File: src/rtl/eq_cfg_pkg.sv
// -----------------------------------------------------------------------------
// eq_cfg_pkg
// Shared types and constants for the equalizer gain scheduler.
//   NBANDS       : number of equalizer bands
//   GW           : gain width (signed two's complement)
//   BAND_W       : width of the band index on the write port
//   DEFAULT_GAIN : reset value for shadow, target and active gains (unity)
//   gain_t       : one signed band gain
//   gain_vec_t   : packed vector of all band gains, element k is band k
//   state_t      : scheduler FSM states
// -----------------------------------------------------------------------------
package eq_cfg_pkg;

    localparam int NBANDS       = 8;
    localparam int GW           = 8;
    localparam int BAND_W       = 3;
    localparam int DEFAULT_GAIN = 1;

    typedef logic signed [GW-1:0]   gain_t;
    typedef gain_t [NBANDS-1:0]     gain_vec_t;

    typedef enum logic [1:0] {
        IDLE    = 2'd0,
        PENDING = 2'd1,
        RAMP    = 2'd2
    } state_t;

    localparam gain_t DEFAULT_G = gain_t'(DEFAULT_GAIN);

endpackage

File: src/rtl/eq_gain_scheduler_if.sv
// -----------------------------------------------------------------------------
// eq_gain_scheduler_if
// Host-side configuration port of the gain scheduler.
//   wr_valid/wr_ready         : band-gain write handshake
//   wr_band/wr_gain           : band index and signed gain for the write
//   commit_valid/commit_ready : commit handshake (snapshot shadows as target)
// Modports:
//   master : host driving writes and commits
//   slave  : the scheduler
// -----------------------------------------------------------------------------
interface eq_gain_scheduler_if;
    import eq_cfg_pkg::*;

    logic              wr_valid;
    logic              wr_ready;
    logic [BAND_W-1:0] wr_band;
    gain_t             wr_gain;
    logic              commit_valid;
    logic              commit_ready;

    modport master (
        output wr_valid, wr_band, wr_gain, commit_valid,
        input  wr_ready, commit_ready
    );

    modport slave (
        input  wr_valid, wr_band, wr_gain, commit_valid,
        output wr_ready, commit_ready
    );

endinterface

File: src/rtl/eq_gain_ramp_lane.sv
// -----------------------------------------------------------------------------
// eq_gain_ramp_lane
// One band of the gain ramp: holds the active gain and moves it toward the
// target by at most STEP each time step_en is asserted.
//   clk       : system clock
//   rst       : synchronous active-high reset, active returns to DEFAULT_G
//   step_en   : perform one ramp step this cycle
//   target    : gain this band is ramping toward
//   active    : registered active gain
//   at_target : the stepped value equals target (i.e. this band is done once
//               the current step is applied); only meaningful with step_en
// -----------------------------------------------------------------------------
module eq_gain_ramp_lane
    import eq_cfg_pkg::*;
#(
    parameter int STEP = 1
) (
    input  logic  clk,
    input  logic  rst,
    input  logic  step_en,
    input  gain_t target,
    output gain_t active,
    output logic  at_target
);

    localparam logic signed [GW:0] STEP_W = (GW+1)'(STEP);
    localparam gain_t               STEP_G = gain_t'(STEP);

    gain_t             r_active;
    logic signed [GW:0] w_diff;
    gain_t             w_next;

    // Difference is taken one bit wider so -128..127 extremes cannot wrap.
    // Moving by STEP only when |diff| > STEP keeps active+/-STEP in range.
    always_comb begin
        w_diff = $signed({target[GW-1], target}) - $signed({r_active[GW-1], r_active});
        if (w_diff > STEP_W) begin
            w_next = r_active + STEP_G;
        end else if (w_diff < -STEP_W) begin
            w_next = r_active - STEP_G;
        end else begin
            w_next = target;
        end
    end

    assign at_target = (w_next == target);
    assign active    = r_active;

    always_ff @(posedge clk) begin
        if (rst) begin
            r_active <= DEFAULT_G;
        end else if (step_en) begin
            r_active <= w_next;
        end
    end

endmodule

File: src/rtl/eq_gain_scheduler.sv
// -----------------------------------------------------------------------------
// eq_gain_scheduler
// Gain-configuration controller for the 8-band equalizer. The host writes
// per-band gains into shadow registers, commits them as a new target set, and
// the active gains ramp toward that target by at most STEP per audio sample.
//   clk       : system clock
//   rst       : synchronous active-high reset
//   sample_en : one-cycle strobe marking a new audio sample
//   bus       : host write/commit port (eq_gain_scheduler_if.slave)
//   g         : registered active gains, g[k] for band k
//   busy      : registered, high while a commit is pending or a ramp runs
// -----------------------------------------------------------------------------
module eq_gain_scheduler
    import eq_cfg_pkg::*;
#(
    parameter int STEP = 1
) (
    input  logic                 clk,
    input  logic                 rst,
    input  logic                 sample_en,
    eq_gain_scheduler_if.slave   bus,
    output gain_vec_t            g,
    output logic                 busy
);

    gain_t             r_shadow [NBANDS];
    gain_t             r_target [NBANDS];
    gain_t             w_shadow_nxt [NBANDS];
    state_t            r_state;
    logic              r_busy;
    logic              r_commit_ready;
    logic              w_commit_acc;
    logic              w_step_en;
    logic [NBANDS-1:0] w_at_target;
    logic              w_all_done;

    assign bus.wr_ready     = 1'b1;
    assign bus.commit_ready = r_commit_ready;
    assign busy             = r_busy;

    assign w_commit_acc = bus.commit_valid && r_commit_ready;
    // Lanes only move outside IDLE; a commit seen in IDLE together with
    // sample_en therefore latches the target without stepping.
    assign w_step_en    = sample_en && (r_state != IDLE);
    assign w_all_done   = &w_at_target;

    // Shadow with this cycle's write applied; the commit snapshot reads this
    // so a write accepted alongside the commit is included. Out-of-range band
    // indices match no entry and are dropped.
    always_comb begin
        for (int k = 0; k < NBANDS; k++) begin
            w_shadow_nxt[k] = r_shadow[k];
            if (bus.wr_valid && bus.wr_ready && (bus.wr_band == BAND_W'(k))) begin
                w_shadow_nxt[k] = bus.wr_gain;
            end
        end
    end

    always_ff @(posedge clk) begin
        if (rst) begin
            for (int k = 0; k < NBANDS; k++) begin
                r_shadow[k] <= DEFAULT_G;
                r_target[k] <= DEFAULT_G;
            end
        end else begin
            for (int k = 0; k < NBANDS; k++) begin
                r_shadow[k] <= w_shadow_nxt[k];
                if (w_commit_acc) begin
                    r_target[k] <= w_shadow_nxt[k];
                end
            end
        end
    end

    for (genvar k = 0; k < NBANDS; k++) begin : g_lane
        eq_gain_ramp_lane #(
            .STEP      (STEP)
        ) u_lane (
            .clk       (clk),
            .rst       (rst),
            .step_en   (w_step_en),
            .target    (r_target[k]),
            .active    (g[k]),
            .at_target (w_at_target[k])
        );
    end

    // Control FSM. busy and commit_ready are registered alongside the state.
    // The done test uses the post-step values, so the step that lands the
    // last band on target also returns to IDLE. A commit accepted in RAMP
    // keeps the FSM in RAMP even if the old target was just reached, since
    // the new target may differ from the active gains.
    always_ff @(posedge clk) begin
        if (rst) begin
            r_state        <= IDLE;
            r_busy         <= 1'b0;
            r_commit_ready <= 1'b1;
        end else begin
            case (r_state)
                IDLE: begin
                    if (w_commit_acc) begin
                        r_state        <= PENDING;
                        r_busy         <= 1'b1;
                        r_commit_ready <= 1'b0;
                    end
                end
                PENDING: begin
                    if (sample_en) begin
                        r_commit_ready <= 1'b1;
                        if (w_all_done) begin
                            r_state <= IDLE;
                            r_busy  <= 1'b0;
                        end else begin
                            r_state <= RAMP;
                        end
                    end
                end
                RAMP: begin
                    if (!w_commit_acc && sample_en && w_all_done) begin
                        r_state <= IDLE;
                        r_busy  <= 1'b0;
                    end
                end
                default: begin
                    r_state        <= IDLE;
                    r_busy         <= 1'b0;
                    r_commit_ready <= 1'b1;
                end
            endcase
        end
    end

endmodule
File: src/flat_wrapper.sv
// flat-port wrapper written by rule: the top's interface ports become plain ports
module eq_gain_scheduler_flat import eq_cfg_pkg::*;
#(
    parameter int STEP = 1
)
  (clk, rst, sample_en, g, busy, bus_wr_valid, bus_wr_band, bus_wr_gain, bus_commit_valid, bus_wr_ready, bus_commit_ready);
  eq_gain_scheduler_if bus_i ();
  input  logic clk;
  input  logic rst;
  input  logic sample_en;
  output gain_vec_t g;
  output logic busy;
  input wire logic [$bits(bus_i.wr_valid)-1:0] bus_wr_valid;
  input wire logic [$bits(bus_i.wr_band)-1:0] bus_wr_band;
  input wire logic [$bits(bus_i.wr_gain)-1:0] bus_wr_gain;
  input wire logic [$bits(bus_i.commit_valid)-1:0] bus_commit_valid;
  output wire logic [$bits(bus_i.wr_ready)-1:0] bus_wr_ready;
  output wire logic [$bits(bus_i.commit_ready)-1:0] bus_commit_ready;
  assign bus_i.wr_valid = bus_wr_valid;
  assign bus_i.wr_band = bus_wr_band;
  assign bus_i.wr_gain = bus_wr_gain;
  assign bus_i.commit_valid = bus_commit_valid;
  assign bus_wr_ready = bus_i.wr_ready;
  assign bus_commit_ready = bus_i.commit_ready;
  eq_gain_scheduler #(.STEP(STEP)) u_core (.clk(clk), .rst(rst), .sample_en(sample_en), .bus(bus_i), .g(g), .busy(busy));
endmodule
File: config.mk
export PLATFORM = ihp-sg13g2
export DESIGN_NAME = eq_gain_scheduler_flat
export DESIGN_NICKNAME = d
export VERILOG_FILES = /design/src/rtl/eq_cfg_pkg.sv /design/src/rtl/eq_gain_scheduler_if.sv /design/src/rtl/eq_gain_ramp_lane.sv /design/src/rtl/eq_gain_scheduler.sv /design/src/flat_wrapper.sv
export SDC_FILE = /design/constraint.sdc
export NUM_CORES = 1
export LEC_CHECK = 0
export ABC_AREA = 1
export ABC_CLOCK_PERIOD_IN_PS = 3300
export BUFFER_PORTS_ARGS = -buffer_cell sg13g2_buf_2
export CAP_MARGIN = 20
export CORE_MARGIN = 20
export CORE_UTILIZATION = 30
export DETAILED_ROUTE_END_ITERATION = 8
export PLACE_DENSITY = 0.48
export RECOVER_POWER = 50
export SLEW_MARGIN = 25
export SYNTH_ARGS = -nofsm -noshare
export SYNTH_HDL_FRONTEND = slang
export SYNTH_HIERARCHICAL = 1
export SYNTH_SLANG_ARGS = --single-unit
export TNS_END_PERCENT = 50
File: constraint.sdc
create_clock -name clk -period 3.3 [get_ports clk]
set_clock_uncertainty 0.2 [all_clocks]
set_input_delay 0.99 -clock clk [delete_from_list [all_inputs] [get_ports clk]]
set_output_delay 0.99 -clock clk [all_outputs]
set_load 0.02 [all_outputs]
Word level (Yosys, flattened, before mapping)
Memories as Yosys holds them, arrays and structs flattened.
Index checks and enable logic that the tools add are counted.
{"block": "totals", "reg_bits": 68, "latchBits": 0, "ram_bits": 128, "rom_bits": 0, "in_bits": 16, "out_inout_bits": 67, "word_cells": 170, "memories": 2}
{"block": "classes", "add_sub_neg": 24, "multipliers": 0, "div_mod_pow": 0, "order_cmp": 16, "eq_ne": 21, "shift": 0, "muxes": 59, "bitwise_logic": 17, "reduce_logical": 20}
{"memory": "u_core.r_shadow", "depth": 8, "word_bits": 8, "read_ports": 8, "rd_ports_with_merged_regs": 0, "wr": 8, "line": "eq_gain_scheduler.sv:26", "source": "gain_t r_shadow [NBANDS];"}
{"memory": "u_core.r_target", "depth": 8, "word_bits": 8, "read_ports": 8, "rd_ports_with_merged_regs": 0, "wr": 8, "line": "eq_gain_scheduler.sv:27", "source": "gain_t r_target [NBANDS];"}
{"cell": "8-bit 2-to-1 mux", "count": 40}
{"cell": "9-bit by 2-bit > comparator with 1-bit output (second input constant)", "count": 8}
{"cell": "9-bit by 1-bit < comparator with 1-bit output (second input constant)", "count": 8}
{"cell": "8-bit by 8-bit subtractor with 9-bit output", "count": 8}
{"cell": "8-bit by 2-bit adder with 8-bit output (second input constant)", "count": 8}
{"cell": "8-bit == test", "count": 8}
{"cell": "8-bit by 2-bit subtractor with 8-bit output (second input constant)", "count": 8}
{"cell": "1-bit bitwise OR", "count": 16}
{"cell": "3-bit == test (second input constant)", "count": 4}
{"cell": "1-bit logical AND", "count": 12}
{"cell": "1-bit 2-to-1 mux", "count": 12}
{"cell": "2-bit 2-to-1 mux", "count": 4}
{"cell": "8-bit AND reduction", "count": 1}
{"cell": "3-bit by 2-bit == test with 1-bit output (second input constant)", "count": 2}
{"cell": "2-bit by 1-bit inequality test with 1-bit output (second input constant)", "count": 3}
{"cell": "1-bit case mux with 3 select lines", "count": 2}
{"cell": "2-bit case mux with 3 select lines", "count": 1}
{"cell": "3-bit AND reduction", "count": 2}
{"cell": "4-bit AND reduction", "count": 1}
{"cell": "3-bit by 1-bit == test with 1-bit output (second input constant)", "count": 1}
{"cell": "3-bit logical NOT", "count": 1}
{"cell": "2-bit by 1-bit == test with 1-bit output (second input constant)", "count": 1}
{"cell": "2-bit == test (second input constant)", "count": 1}
{"cell": "2-bit logical NOT", "count": 1}
{"cell": "4 further kinds", "count": 4}

Depth between registers and ports, before layout
Gate-level depths: netlist (run 1).
An unclocked memory read counts as a cell.
{"block": "logic_depth", "depth_word": 10, "mapped_depth": 26, "mapped_depth_nobuf": 26}

Hierarchy
The synthesis (run 1) kept the hierarchy.
{"module": "eq_gain_ramp_lane at u_core.g_lane[0].u_lane ...", "instances": 7, "cells_per_inst": 182, "area_each_um2": 1903.3}
{"module": "eq_gain_scheduler", "instances": 1, "cells_per_inst": 524, "area_each_um2": 9783.1}
{"module": "eq_gain_ramp_lane at u_core.g_lane[7].u_lane", "instances": 1, "cells_per_inst": 152, "area_each_um2": 1763.6}

Least setup slack after synthesis (run 1)
No wires, ideal clock.
{"block": "synth_path", "path_kind": "input to register", "from": "input sample_en", "to": "register u_core.g_lane[0].u_lane.r_active[4]", "t_arrival_ns": 1.982, "required_time_ns": 2.979, "setup_slack_ns": 0.997, "stages": 5, "path_buffers": 1, "cell_sequence": "and2_1 > buf_1 > nand3_1 > nor2_1 > nor2_1"}
{"block": "synth_via", "elab_chain_cells": 1}
{"item": "from (decl)", "line": "flat_wrapper.sv:10", "source": "input logic sample_en;"}
{"item": "1-bit logical AND", "line": "eq_gain_scheduler.sv:44", "source": "assign w_step_en = sample_en && (r_state != IDLE);"}
{"item": "to (signal assigned)", "line": "eq_gain_ramp_lane.sv:53", "source": "r_active <= w_next;"}
{"item": "to (decl)", "line": "eq_gain_ramp_lane.sv:29", "source": "gain_t r_active;"}
Every way passes these cells.
A chain may end at the register's enable or synchronous reset.

Final worst setup path (run 1)
{"block": "layout_path", "from": "register u_core.g_lane[0].u_lane.r_active[0]", "to": "register u_core.r_busy (netlist: u_core/busy)"}
{"block": "layout_via", "elab_chain_cells": 9, "elab_cells_between_ends": 13, "cone_classes": "add/sub: 3; order compare: 2; eq/ne: 3; mux: 2; reduce/logical: 3"}
{"item": "8-bit by 8-bit subtractor with 9-bit output", "line": "eq_gain_ramp_lane.sv:36", "source": "w_diff = $signed({target[GW-1], target}) - $signed({r_active[GW-1], r_active});"}
{"item": "9-bit by 1-bit < comparator with 1-bit output", "line": "eq_gain_ramp_lane.sv:39", "source": "end else if (w_diff < -STEP_W) begin"}
{"item": "8-bit 2-to-1 mux", "line": "eq_gain_ramp_lane.sv:39"}
{"item": "8-bit 2-to-1 mux (*)", "line": "eq_gain_ramp_lane.sv:37", "source": "if (w_diff > STEP_W) begin"}
{"item": "8-bit == test (*)", "line": "eq_gain_ramp_lane.sv:46", "source": "assign at_target = (w_next == target);"}
{"item": "named net u_core.w_at_target[0]", "line": "eq_gain_scheduler.sv:34", "source": "logic [NBANDS-1:0] w_at_target;"}
{"item": "8-bit AND reduction (*)", "line": "eq_gain_scheduler.sv:45", "source": "assign w_all_done = &w_at_target;"}
{"item": "1-bit logical AND", "line": "eq_gain_scheduler.sv:119", "source": "if (!w_commit_acc && sample_en && w_all_done) begin"}
{"item": "2-bit by 1-bit inequality test with 1-bit output (no line)"}
{"item": "4-bit AND reduction (no line) (*)"}
{"item": "to (signal assigned)", "line": "eq_gain_scheduler.sv:112", "source": "r_busy <= 1'b0;"}
{"item": "to (signal assigned)", "line": "eq_gain_scheduler.sv:121", "source": "r_busy <= 1'b0;"}
{"item": "to (signal assigned)", "line": "eq_gain_scheduler.sv:126", "source": "r_busy <= 1'b0;"}
{"item": "to (decl)", "line": "eq_gain_scheduler.sv:30", "source": "logic r_busy;"}
The timed path passes the listed nets; every way through them passes the cells marked *.

==> flow_metrics.py, run 1 <==
metrics = {
    "synthesis": {
        "ys_ff_latch": 196,
        "synthesis.instances": 1950,
        "yosys.cell_types.count": 31,
        "netlist_area_um2": 24870,
        "yosys_most_used_dff": "dfrbpq_1",
        "yosysWarnings": 12,
        "syn_avg_cell_area_um2": 12.75,
        "seq_area_frac_synth": 0.3861,
    },
    "floorplan": {
        "core-area_um2": 81510,
        "start_util": 0.3051,
        "die_w_um": 327.9,
        "tap_cells": 0,
        "die_h_um": 327.9,
        "dieArea_um2": 107500,
        "io_pins": 83,
        "num_rows": 75,
    },
    "cells_and_area": {
        "nets": 2315,
        "synthToLayoutAreaGrowth_pct": 17.43,
        "final_cells": 2301,
        "diodes": 0,
        "drive_above_1_share": 0.1065,
    },
    "setup_path": {
        "slowest_delay_ns": 0.34,
        "path_common_cell": "nor2b_1",
        "end_kind": "flop",
        "cp_top_family": "simple AND/OR/NAND/NOR gates",
        "worstPathRequired_ns": 3.28,
        "reg2reg_from": "u_core/g_lane[0].u_lane/active[0]",
        "crit_type": "flop to flop",
        "crit_arrival_ns": 2.66,
        "cp-start-kind": "flop",
        "crit_start": "u_core/g_lane[0].u_lane/active[0]",
        "cp_cell_sequence": "nand2_2 > a21oi_2 > nand2_2 > nand3_1 > nand3_1 > nand3_1 > nand2_1 > nand2_1 > nand3_1 > nand2_2 > nand2_2 > inv_2 > nand2_1 > nor2_1 > nand2_1 > nor2_1 > nor2b_1 > nor2b_1 > nor2b_1 > nor2b_1 > nor2b_1",
        "critPathSlowestCell": "nand3_1",
        "critPathMaxFanout": 8,
        "cp_num_buf_inv": 1,
    },
    "drt": {
        "routed-via-count": 12280,
        "drt_iter0_markers": 459,
        "post_drt_wl_per_cell_um": 21.97,
        "viasPerCell": 5.337,
        "dr.pass1.iters": 5,
        "drc": 0,
        "postRouteWirelength_mm": 50.56,
        "ant_nets": 0,
    },
    "clocking": {
        "insertion_delay_ns": 0.30,
        "clock_path_buffers": 3,
        "root_buffer": "buf_16",
        "post-cts-setup-buffer-count": 0,
        "cts_tree": "built",
        "path_clk_slew_ns": 0.02,
        "postCtsHoldBufs": 0,
        "cts_buffers": 49,
        "cts.repair.resized": 0,
        "cts_htree_levels": 5,
        "numClockSinks": 196,
    },
    "sta": {
        "rsz0062_at_grt": "false",
        "finalHoldViolCount": 0,
        "max_freq_mhz": 373.0,
        "tightest_slew_ns": 0.3936,
        "fin_crit_sh": 0.8125,
        "period_minus_slack_ns": 2.681,
        "slew_headroom": 0.8430,
        "drv_fanout": 1,
        "setup_ws_ns": 0.6187,
        "finalMaxSlewViolations": 0,
        "tns_ns": 0,
        "setup_viol": 0,
    },
    "global_routing": {
        "grt-busiest-layer": "Metal2",
        "grt_first_pass_wirelength_mm": 79.98,
        "use_metal2": 0.1525,
        "grt_remaining_overflow": 0,
        "grt_use_metal3": 0.1029,
        "grt_max_degree": 17,
        "grt_usage": 0.06267,
        "antenna_found_initial": 0,
        "grt_use_metal4": 0.0002781,
        "first_global_vias": 12660,
    },
    "power_and_ir_drop": {
        "power.density_nw_per_um2": 310.7,
        "power_mw": 9.073,
        "p_int_mw": 6.430,
        "power.switching_mw": 2.639,
        "switching_share": 0.2909,
        "p_leak_nw": 3361,
        "p_clk_frac": 0.337,
        "vdd_drop_max_v": 0.009885,
        "seq_power_share": 0.399,
        "share_comb_of_total_power": 0.265,
    },
    "run": {
        "cap_viol_max_count": 0,
    },
    "placed_design": {
        "place.detailed.hpwl_mm": 39.47,
        "dp_cells": 2248,
        "port-buffer-count": 81,
        "preCtsSetupSlack_ns": 0.6260,
        "gp_congestion": 0.4777,
    },
    "worst_hold_path": {
        "holdCritPathClass": "flop to flop",
        "hp-start": "u_core/r_state[0]",
    },
    "status": {
        "violations": "max-fanout violations",
        "status": "finished with violations",
    },
}
## sequential cells by signal, summed over array words and instances, names as in the netlist
register,cells
u_core/r_target,64
u_core/r_state,2
u_core/bus.commit_ready,1
u_core/r_shadow,64
u_core/busy,1
u_core/g_lane.u_lane/active,64
## layout by cell type (no fill, tap or decap), types with 25 or more instances in the layout
master and count:
nor2_1 340, nand2_1 284, nand3_1 204, tiehi 197, dfrbpq_1 196, inv_1 170, o21ai_1 140, a21oi_1 133
buf_1 129, xnor2_1 107, nand2_2 86, nor2b_1 60, buf_16 49, nand2b_1 40, buf_2 31, inv_2 25
## final cells by class
| class | instances | area [um^2] |
|---|---|---|
| fillers | 5493 | 52310 |
| inverters | 213 | 1325 |
| multi-input cells | 1482 | 13390 |
| tie cells | 197 | 1430 |
| clock inverters | 4 | 21.77 |
| flip-flops and latches | 196 | 9602 |
| repair buffers | 160 | 1217 |
| clock buffers | 49 | 2223 |
## stage by stage
stage	hold WS [ns]	instance area (um^2)	utilization
floorplan	0.07579	26230	-
global placement	0.1009	27100	0.3325
detailed placement	0.09551	27100	0.3325
CTS	0.1025	29340	0.3600
global route	0.1325	29200	0.3583
finish	0.1014	29200	0.3583
## final timing paths
| check | endpoint | slack [ns] | cells past startpoint |
|---|---|---|---|
| max | u_core/busy | 0.62 | 21 |
| min | u_core/r_state[0] | 0.10 | 2 |
| max reg2reg | u_core/busy | 0.62 | 21 |
| min reg2reg | u_core/r_state[0] | 0.10 | 2 |
## kinds of logic after synthesis
group,count (synthesis),synth area share
and+or+nand+nor,1049,0.3466
AOI/OAI and AO/OA,298,0.1128
buffers and inverters,263,0.07150
DFF,196,0.3861
xor gates and xnor gates,124,0.07237
muxes,11,0.008025
other,9,0.002626
## metal layers
| layer | wire length (um) | up-vias |
|---|---|---|
| Metal5 | 0 | - |
| Metal4 | 604 | 0 |
| Metal3 | 22420 | 111 |
| Metal2 | 27540 | 5277 |
| Metal1 | - | 6892 |
## worst register-to-register path: stages (launching register included)
cell and delay (ns):
dfrbpq_1 0.27, nand2_2 0.11, a21oi_2 0.10, nand2_2 0.07, nand3_1 0.08, nand3_1 0.12
nand3_1 0.09, nand2_1 0.06, nand2_1 0.05, nand3_1 0.34, nand2_2 0.10, nand2_2 0.17
inv_2 0.08, nand2_1 0.14, nor2_1 0.10, nand2_1 0.09, nor2_1 0.07, nor2b_1 0.07
nor2b_1 0.09, nor2b_1 0.05, nor2b_1 0.06, nor2b_1 0.04
## power groups by stage
stage	registers, mW	logic, mW	clock network, mW
after floorplan	3.67	1.79	0
after global placement	3.64	2.41	0
after detailed placement	3.65	2.44	0
after CTS	3.62	2.45	3.12
after global routing	3.64	2.72	3.22
final	3.62	2.40	3.06
## cell usage after synthesis, types with 2 or more instances
cell type,number,share of area
nor2_1,339,0.099
nand2_1,279,0.081
nand3_1,204,0.074
dfrbpq_1,196,0.39
inv_1,165,0.036
o21ai_1,140,0.051
a21oi_1,132,0.048
xnor2_1,107,0.062
nand2_2,91,0.040
nor2b_1,59,0.022
nand2b_1,40,0.015
inv_2,26,0.0076
buf_1,23,0.0067
buf_2,23,0.0084
inv_4,22,0.0096
nor2_2,18,0.0079
xor2_1,17,0.0099
a21oi_2,15,0.0088
a22oi_1,11,0.0048
mux2_1,11,0.0080
tiehi,9,0.0026
or2_1,7,0.0026
nor3_1,4,0.0015
and2_1,2,0.00073
buf_4,2,0.0012
buf_8,2,0.0019
nand3b_1,2,0.0010
No activity file was read; power rests on OpenSTA's default activity.
==> run 2, diff against run 1 <==
--- a/config.mk
+++ b/config.mk
@@ -6,13 +6,13 @@
 export NUM_CORES = 1
 export LEC_CHECK = 0
 export ABC_AREA = 1
-export ABC_CLOCK_PERIOD_IN_PS = 3300
+export ABC_CLOCK_PERIOD_IN_PS = 2400
 export BUFFER_PORTS_ARGS = -buffer_cell sg13g2_buf_2
 export CAP_MARGIN = 20
 export CORE_MARGIN = 20
 export CORE_UTILIZATION = 30
 export DETAILED_ROUTE_END_ITERATION = 8
-export PLACE_DENSITY = 0.48
+export PLACE_DENSITY = 0.5
 export RECOVER_POWER = 50
 export SLEW_MARGIN = 25
 export SYNTH_ARGS = -nofsm -noshare
==> constraint.sdc (replaced) <==
create_clock -name clk -period 2.4 [get_ports clk]
set_clock_uncertainty 0.2 [all_clocks]
set_input_delay 0.72 -clock clk [delete_from_list [all_inputs] [get_ports clk]]
set_output_delay 0.72 -clock clk [all_outputs]
set_load 0.02 [all_outputs]
==> run 2 against run 1 <==
Against the previous run:
- the run still ends with max-fanout violations unresolved
- core utilization increased by 0.82 points
- die area unchanged
- hold slack improved by 0.0022 ns
- sequential power rose by 37%
- critical path depth grew 2
- clock power is 38% higher
- fmax grew 21%
- sequential cell count unchanged
- sequential share of layout area shrank 0.65 points
==> flow_metrics.py, run 2 (synthesis gave the netlist of run 1 again) <==
metrics = {
    "status": {
        "status": "finished with violations",
        "violations": "max-fanout violations",
    },
    "sta": {
        "period_minus_slack_ns": 2.222,
        "setup_viol": 0,
        "tightest_slew_ns": 0.4817,
        "finalHoldViolCount": 0,
        "tns_ns": 0,
        "drv_fanout": 1,
        "fin_crit_sh": 0.9260,
        "slew_headroom": 0.8079,
        "rsz0062_at_grt": "true",
        "max_freq_mhz": 450.0,
        "finalMaxSlewViolations": 0,
        "setup_ws_ns": 0.1775,
    },
    "floorplan": {
        "core-area_um2": 81510,
        "dieArea_um2": 107500,
        "tap_cells": 0,
        "die_h_um": 327.9,
        "io_pins": 83,
        "die_w_um": 327.9,
        "start_util": 0.3051,
        "num_rows": 75,
    },
    "setup_path": {
        "end_kind": "flop",
        "critPathMaxFanout": 6,
        "crit_arrival_ns": 2.21,
        "crit_type": "flop to flop",
        "cp-start-kind": "flop",
        "worstPathRequired_ns": 2.38,
    },
    "clocking": {
        "cts_tree": "built",
        "numClockSinks": 196,
        "cts_buffers": 49,
        "insertion_delay_ns": 0.31,
        "postCtsHoldBufs": 0,
        "path_clk_slew_ns": 0.02,
        "root_buffer": "buf_16",
        "clock_path_buffers": 3,
        "cts_htree_levels": 5,
    },
    "global_routing": {
        "grt_remaining_overflow": 0,
        "antenna_found_initial": 0,
        "grt_first_pass_wirelength_mm": 81.54,
        "grt_usage": 0.06423,
        "first_global_vias": 12790,
        "grt_max_degree": 17,
    },
    "cells_and_area": {
        "nets": 2392,
        "layout_common_cells": "nor2_1 (336), nand2_1 (278), nand3_1 (204)",
        "mostFrequentLayoutCell": "nor2_1",
        "drive_above_1_share": 0.1177,
        "fillCellCount": 5465,
        "synthToLayoutAreaGrowth_pct": 20.13,
        "diodes": 0,
        "post-route-util": 0.3665,
    },
    "worst_hold_path": {
        "holdCritPathClass": "flop to flop",
    },
    "drt": {
        "routed-via-count": 12750,
        "ant_nets": 0,
        "drt_iter0_markers": 530,
        "post_drt_wl_per_cell_um": 22.06,
        "viasPerCell": 5.361,
        "postRouteWirelength_mm": 52.47,
        "drc": 0,
        "dr.pass1.iters": 5,
    },
    "placed_design": {
        "preCtsSetupSlack_ns": 0.05520,
        "gp_congestion": 0.4741,
        "place.detailed.hpwl_mm": 39.81,
        "port-buffer-count": 81,
    },
    "run": {
        "cap_viol_max_count": 0,
    },
    "power_and_ir_drop": {
        "power.density_nw_per_um2": 427.0,
        "vdd_drop_max_v": 0.01544,
        "p_leak_nw": 3329,
    },
}
[run 2: layer usage]
layer   routed length, um  track usage  up-vias  part of all wire
Metal5                  0            0        -                 0
Metal4                923    0.0003575        0             0.018
Metal3              22690       0.1034      168              0.43
Metal2              28850       0.1588     5527              0.55
Metal1                  -            -     7054                 -
[run 2: repair_timing]
action	CTS	global route
hold endpoints to repair	0	0
gates resized for setup	0	29
endpoints found under the setup margin	0	3
setup buffers	0	51
[run 2: per-stage QoR]
| step | hold WS [ns] | instance area, um^2 | power [mW] | std cells |
|---|---|---|---|---|
| 2_1_floorplan | 0.07579 | 26230 | 7.500 | 2138 |
| 3_3_place_gp | 0.09911 | 27320 | 8.413 | 2274 |
| 3_5_place_dp | 0.1029 | 27320 | 8.445 | 2274 |
| 4_1_cts | 0.1091 | 29560 | 12.72 | 2327 |
| 5_1_grt | 0.1180 | 29880 | 13.47 | 2378 |
| 6_report | 0.1036 | 29880 | 12.76 | 2378 |
[run 2: final timing paths]
path / start / endpoint / slack, ns / depth (start not counted)
hold reg to reg: u_core/r_state[0] / u_core/r_state[0] / 0.10 / 2
setup / recovery: u_core/r_target[0][41] / u_core/g_lane[5].u_lane/active[1] / 0.18 / 23
setup reg to reg: u_core/r_target[0][41] / u_core/g_lane[5].u_lane/active[1] / 0.18 / 23
hold / removal: u_core/r_state[0] / u_core/r_state[0] / 0.10 / 2
[run 2: report_power, final]
part	internal, mW	switching (mW)	total, mW
combinational	1.30	2.28	3.59
sequential	4.74	0.221	4.96
clock	2.96	1.25	4.21
[run 2: worst max-delay path, stage by stage (launching register included)]
cell,delay [ns]
dfrbpq_2,0.20
inv_4,0.03
nand2_2,0.05
nor2b_2,0.09
nand2_1,0.05
nor2b_1,0.11
nand2_1,0.06
nor2_1,0.07
nor2b_1,0.12
nand3_1,0.11
nor2_2,0.08
nand2_2,0.11
nand2_2,0.08
buf_1,0.08
buf_1,0.06
buf_1,0.07
buf_1,0.08
buf_1,0.08
buf_1,0.06
buf_1,0.07
buf_1,0.07
nor2_1,0.03
nor2_1,0.08
a21oi_1,0.06
[run 2: cell type report]
type	count	area [um^2]	area share
inverter	213	1330	0.04452
clock inverter	4	21.77	0.0007288
multi-input combinational	1482	13430	0.4494
tie	197	1430	0.04786
sequential	196	9627	0.3222
timing repair buffer	237	1818	0.06085
clock buffer	49	2223	0.07440
==> run 3, diff against run 2 <==
--- a/config.mk
+++ b/config.mk
@@ -9,11 +9,12 @@
 export ABC_CLOCK_PERIOD_IN_PS = 2400
 export BUFFER_PORTS_ARGS = -buffer_cell sg13g2_buf_2
 export CAP_MARGIN = 20
+export CELL_PAD_IN_SITES_DETAIL_PLACEMENT = 1
+export CELL_PAD_IN_SITES_GLOBAL_PLACEMENT = 1
 export CORE_MARGIN = 20
 export CORE_UTILIZATION = 30
 export DETAILED_ROUTE_END_ITERATION = 8
-export PLACE_DENSITY = 0.5
-export RECOVER_POWER = 50
+export PLACE_DENSITY = 0.61
 export SLEW_MARGIN = 25
 export SYNTH_ARGS = -nofsm -noshare
 export SYNTH_HDL_FRONTEND = slang
==> run 3 against run 2 <==
Against the previous run:
- largest cell class unchanged
- routed wire length grew 9.3%
- first-iteration DRC count is 8.3% lower
- the run still ends with max-fanout violations unresolved
- fmax is 0.82% lower
- core utilization up 0.41 points
- register-to-register slack got worse by 0.02 ns
- via count up 1.3%
- design area is 1.1% higher
- hold slack better by 0.0043 ns
==> flow_metrics.py, run 3 (synthesis gave the netlist of run 1 again) <==
metrics = {
    "cells_and_area": {
        "post-route-util": 0.3706,
        "fillCellCount": 6156,
        "layout_common_cells": "nor2_1 (334), nand2_1 (271), nand3_1 (204)",
        "drive_above_1_share": 0.1499,
        "synthToLayoutAreaGrowth_pct": 21.47,
        "final_cells": 2401,
        "diodes": 0,
        "nets": 2415,
        "fin_area_um2": 30210,
        "mostFrequentLayoutCell": "nor2_1",
    },
    "power_and_ir_drop": {
        "power_mw": 12.88,
        "p_int_mw": 9.049,
        "vdd_drop_max_v": 0.006838,
        "switching_share": 0.2975,
        "p_leak_nw": 3108,
        "share_comb_of_total_power": 0.290,
        "seq_power_share": 0.384,
        "power.switching_mw": 3.833,
        "p_clk_frac": 0.326,
        "power.density_nw_per_um2": 426.5,
    },
    "placed_design": {
        "place.detailed.hpwl_mm": 44.26,
        "port-buffer-count": 81,
        "dp_cells": 2291,
        "gp_congestion": 0.4778,
        "placed_cell_area_um2": 27440,
    },
    "sta": {
        "slew_headroom": 0.8593,
        "setup_viol": 0,
        "finalHoldViolCount": 0,
        "tightest_slew_ns": 0.3527,
        "finalMaxSlewViolations": 0,
        "max_freq_mhz": 446.3,
        "fin_crit_sh": 0.9337,
        "hold_ws_ns": 0.1079,
        "drv_fanout": 1,
        "period_minus_slack_ns": 2.241,
    },
    "clocking": {
        "clock_path_buffers": 3,
        "cts_htree_levels": 5,
        "postCtsHoldBufs": 0,
        "cts_tree": "built",
        "root_buffer": "buf_16",
        "path_clk_slew_ns": 0.02,
        "cts_buffers": 49,
        "insertion_delay_ns": 0.31,
        "numClockSinks": 196,
    },
    "drt": {
        "viasPerCell": 5.381,
        "postRouteWirelength_mm": 57.33,
        "drc": 0,
        "ant_nets": 0,
        "drt_iter0_markers": 486,
        "routed-via-count": 12920,
        "post_drt_wl_per_cell_um": 23.88,
        "dr.pass1.iters": 5,
    },
    "setup_path": {
        "end_kind": "flop",
        "rr_worst_depth": 24,
        "crit_type": "flop to flop",
        "worstPathRequired_ns": 2.38,
        "critPathMaxFanout": 4,
        "cp-start-kind": "flop",
        "crit_arrival_ns": 2.22,
    },
    "floorplan": {
        "die_h_um": 327.9,
        "num_rows": 75,
        "start_util": 0.3051,
        "io_pins": 83,
        "dieArea_um2": 107500,
        "die_w_um": 327.9,
        "tap_cells": 0,
        "core-area_um2": 81510,
    },
    "worst_hold_path": {
        "holdCritPathClass": "flop to flop",
        "holdPathStages": 2,
    },
    "global_routing": {
        "antenna_found_initial": 0,
        "grt_first_pass_wirelength_mm": 88.07,
        "first_global_vias": 13450,
        "grt_max_degree": 17,
        "grt_remaining_overflow": 0,
        "grt_usage": 0.06924,
    },
    "run": {
        "cap_viol_max_count": 0,
    },
    "status": {
        "status": "finished with violations",
        "violations": "max-fanout violations",
    },
}
==> run 3: worst max-delay path, stage by stage, from the launching register on <==
cell	delay, ns
dfrbpq_2	0.20
inv_4	0.03
nand2_2	0.06
nor2b_1	0.10
nand2_1	0.05
nor2b_1	0.11
nand2_1	0.06
nor2_1	0.06
nor2b_2	0.11
nand3_1	0.10
nor2_2	0.08
nand2_2	0.10
buf_1	0.09
buf_1	0.06
buf_1	0.07
buf_1	0.06
buf_1	0.06
buf_1	0.06
buf_1	0.06
buf_1	0.07
buf_1	0.07
nand3_1	0.05
nand3_1	0.08
nor2_1	0.07
nor2_1	0.04
==> run 3: per-layer routing <==
layer | wire (um) | vias to the layer above | global-route usage | share of wire
Metal3 | 23990 | 83 | 0.1077 | 0.42
Metal4 | 510 | 0 | 0 | 0.0089
Metal1 | - | 7085 | - | -
Metal5 | 0 | - | 0 | 0
Metal2 | 32840 | 5751 | 0.1763 | 0.57
==> run 3: path summary, 6_finish.rpt <==
| check | from | slack, ns | end |
|---|---|---|---|
| min reg2reg | u_core/r_state[0] | 0.11 | u_core/r_state[0] |
| max | u_core/r_target[0][49] | 0.16 | u_core/g_lane[6].u_lane/active[5] |
| min | u_core/r_state[0] | 0.11 | u_core/r_state[0] |
| max reg2reg | u_core/r_target[0][49] | 0.16 | u_core/g_lane[6].u_lane/active[5] |
==> run 3: stage by stage <==
step | setup TNS (ns) | setup slack [ns]
after detailed placement | 0 | 0.06488
final | 0 | 0.1592
after floorplan | 0 | 0.3009
after CTS | 0 | 0.02488
after global placement | 0 | 0.08028
after global routing | -0.05558 | -0.02692
==> run 3: what timing repair did <==
action                     CTS  global route
setup endpoints to repair    0             3
resized for setup            0            43
setup buffers                0            57
==> run 3: power groups by stage <==
stage,sequential (mW),combinational (mW),clock (mW)
after floorplan,5.04,2.46,0
after CTS,4.95,3.59,4.28
final,4.95,3.73,4.20
after global placement,4.98,3.51,0
after detailed placement,4.98,3.57,0
after global routing,4.99,4.20,4.43
==> run 3: area by class of cell <==
cell class	instances	area [um^2]	share of cell area
clock buffers	49	2223	0.07357
clock inverters	4	21.77	0.0007207
inverters	213	1334	0.04414
multi-input cells	1482	13480	0.4462
flip-flops and latches	196	9645	0.3193
tie cells	197	1430	0.04733
repair buffers	260	2076	0.06871
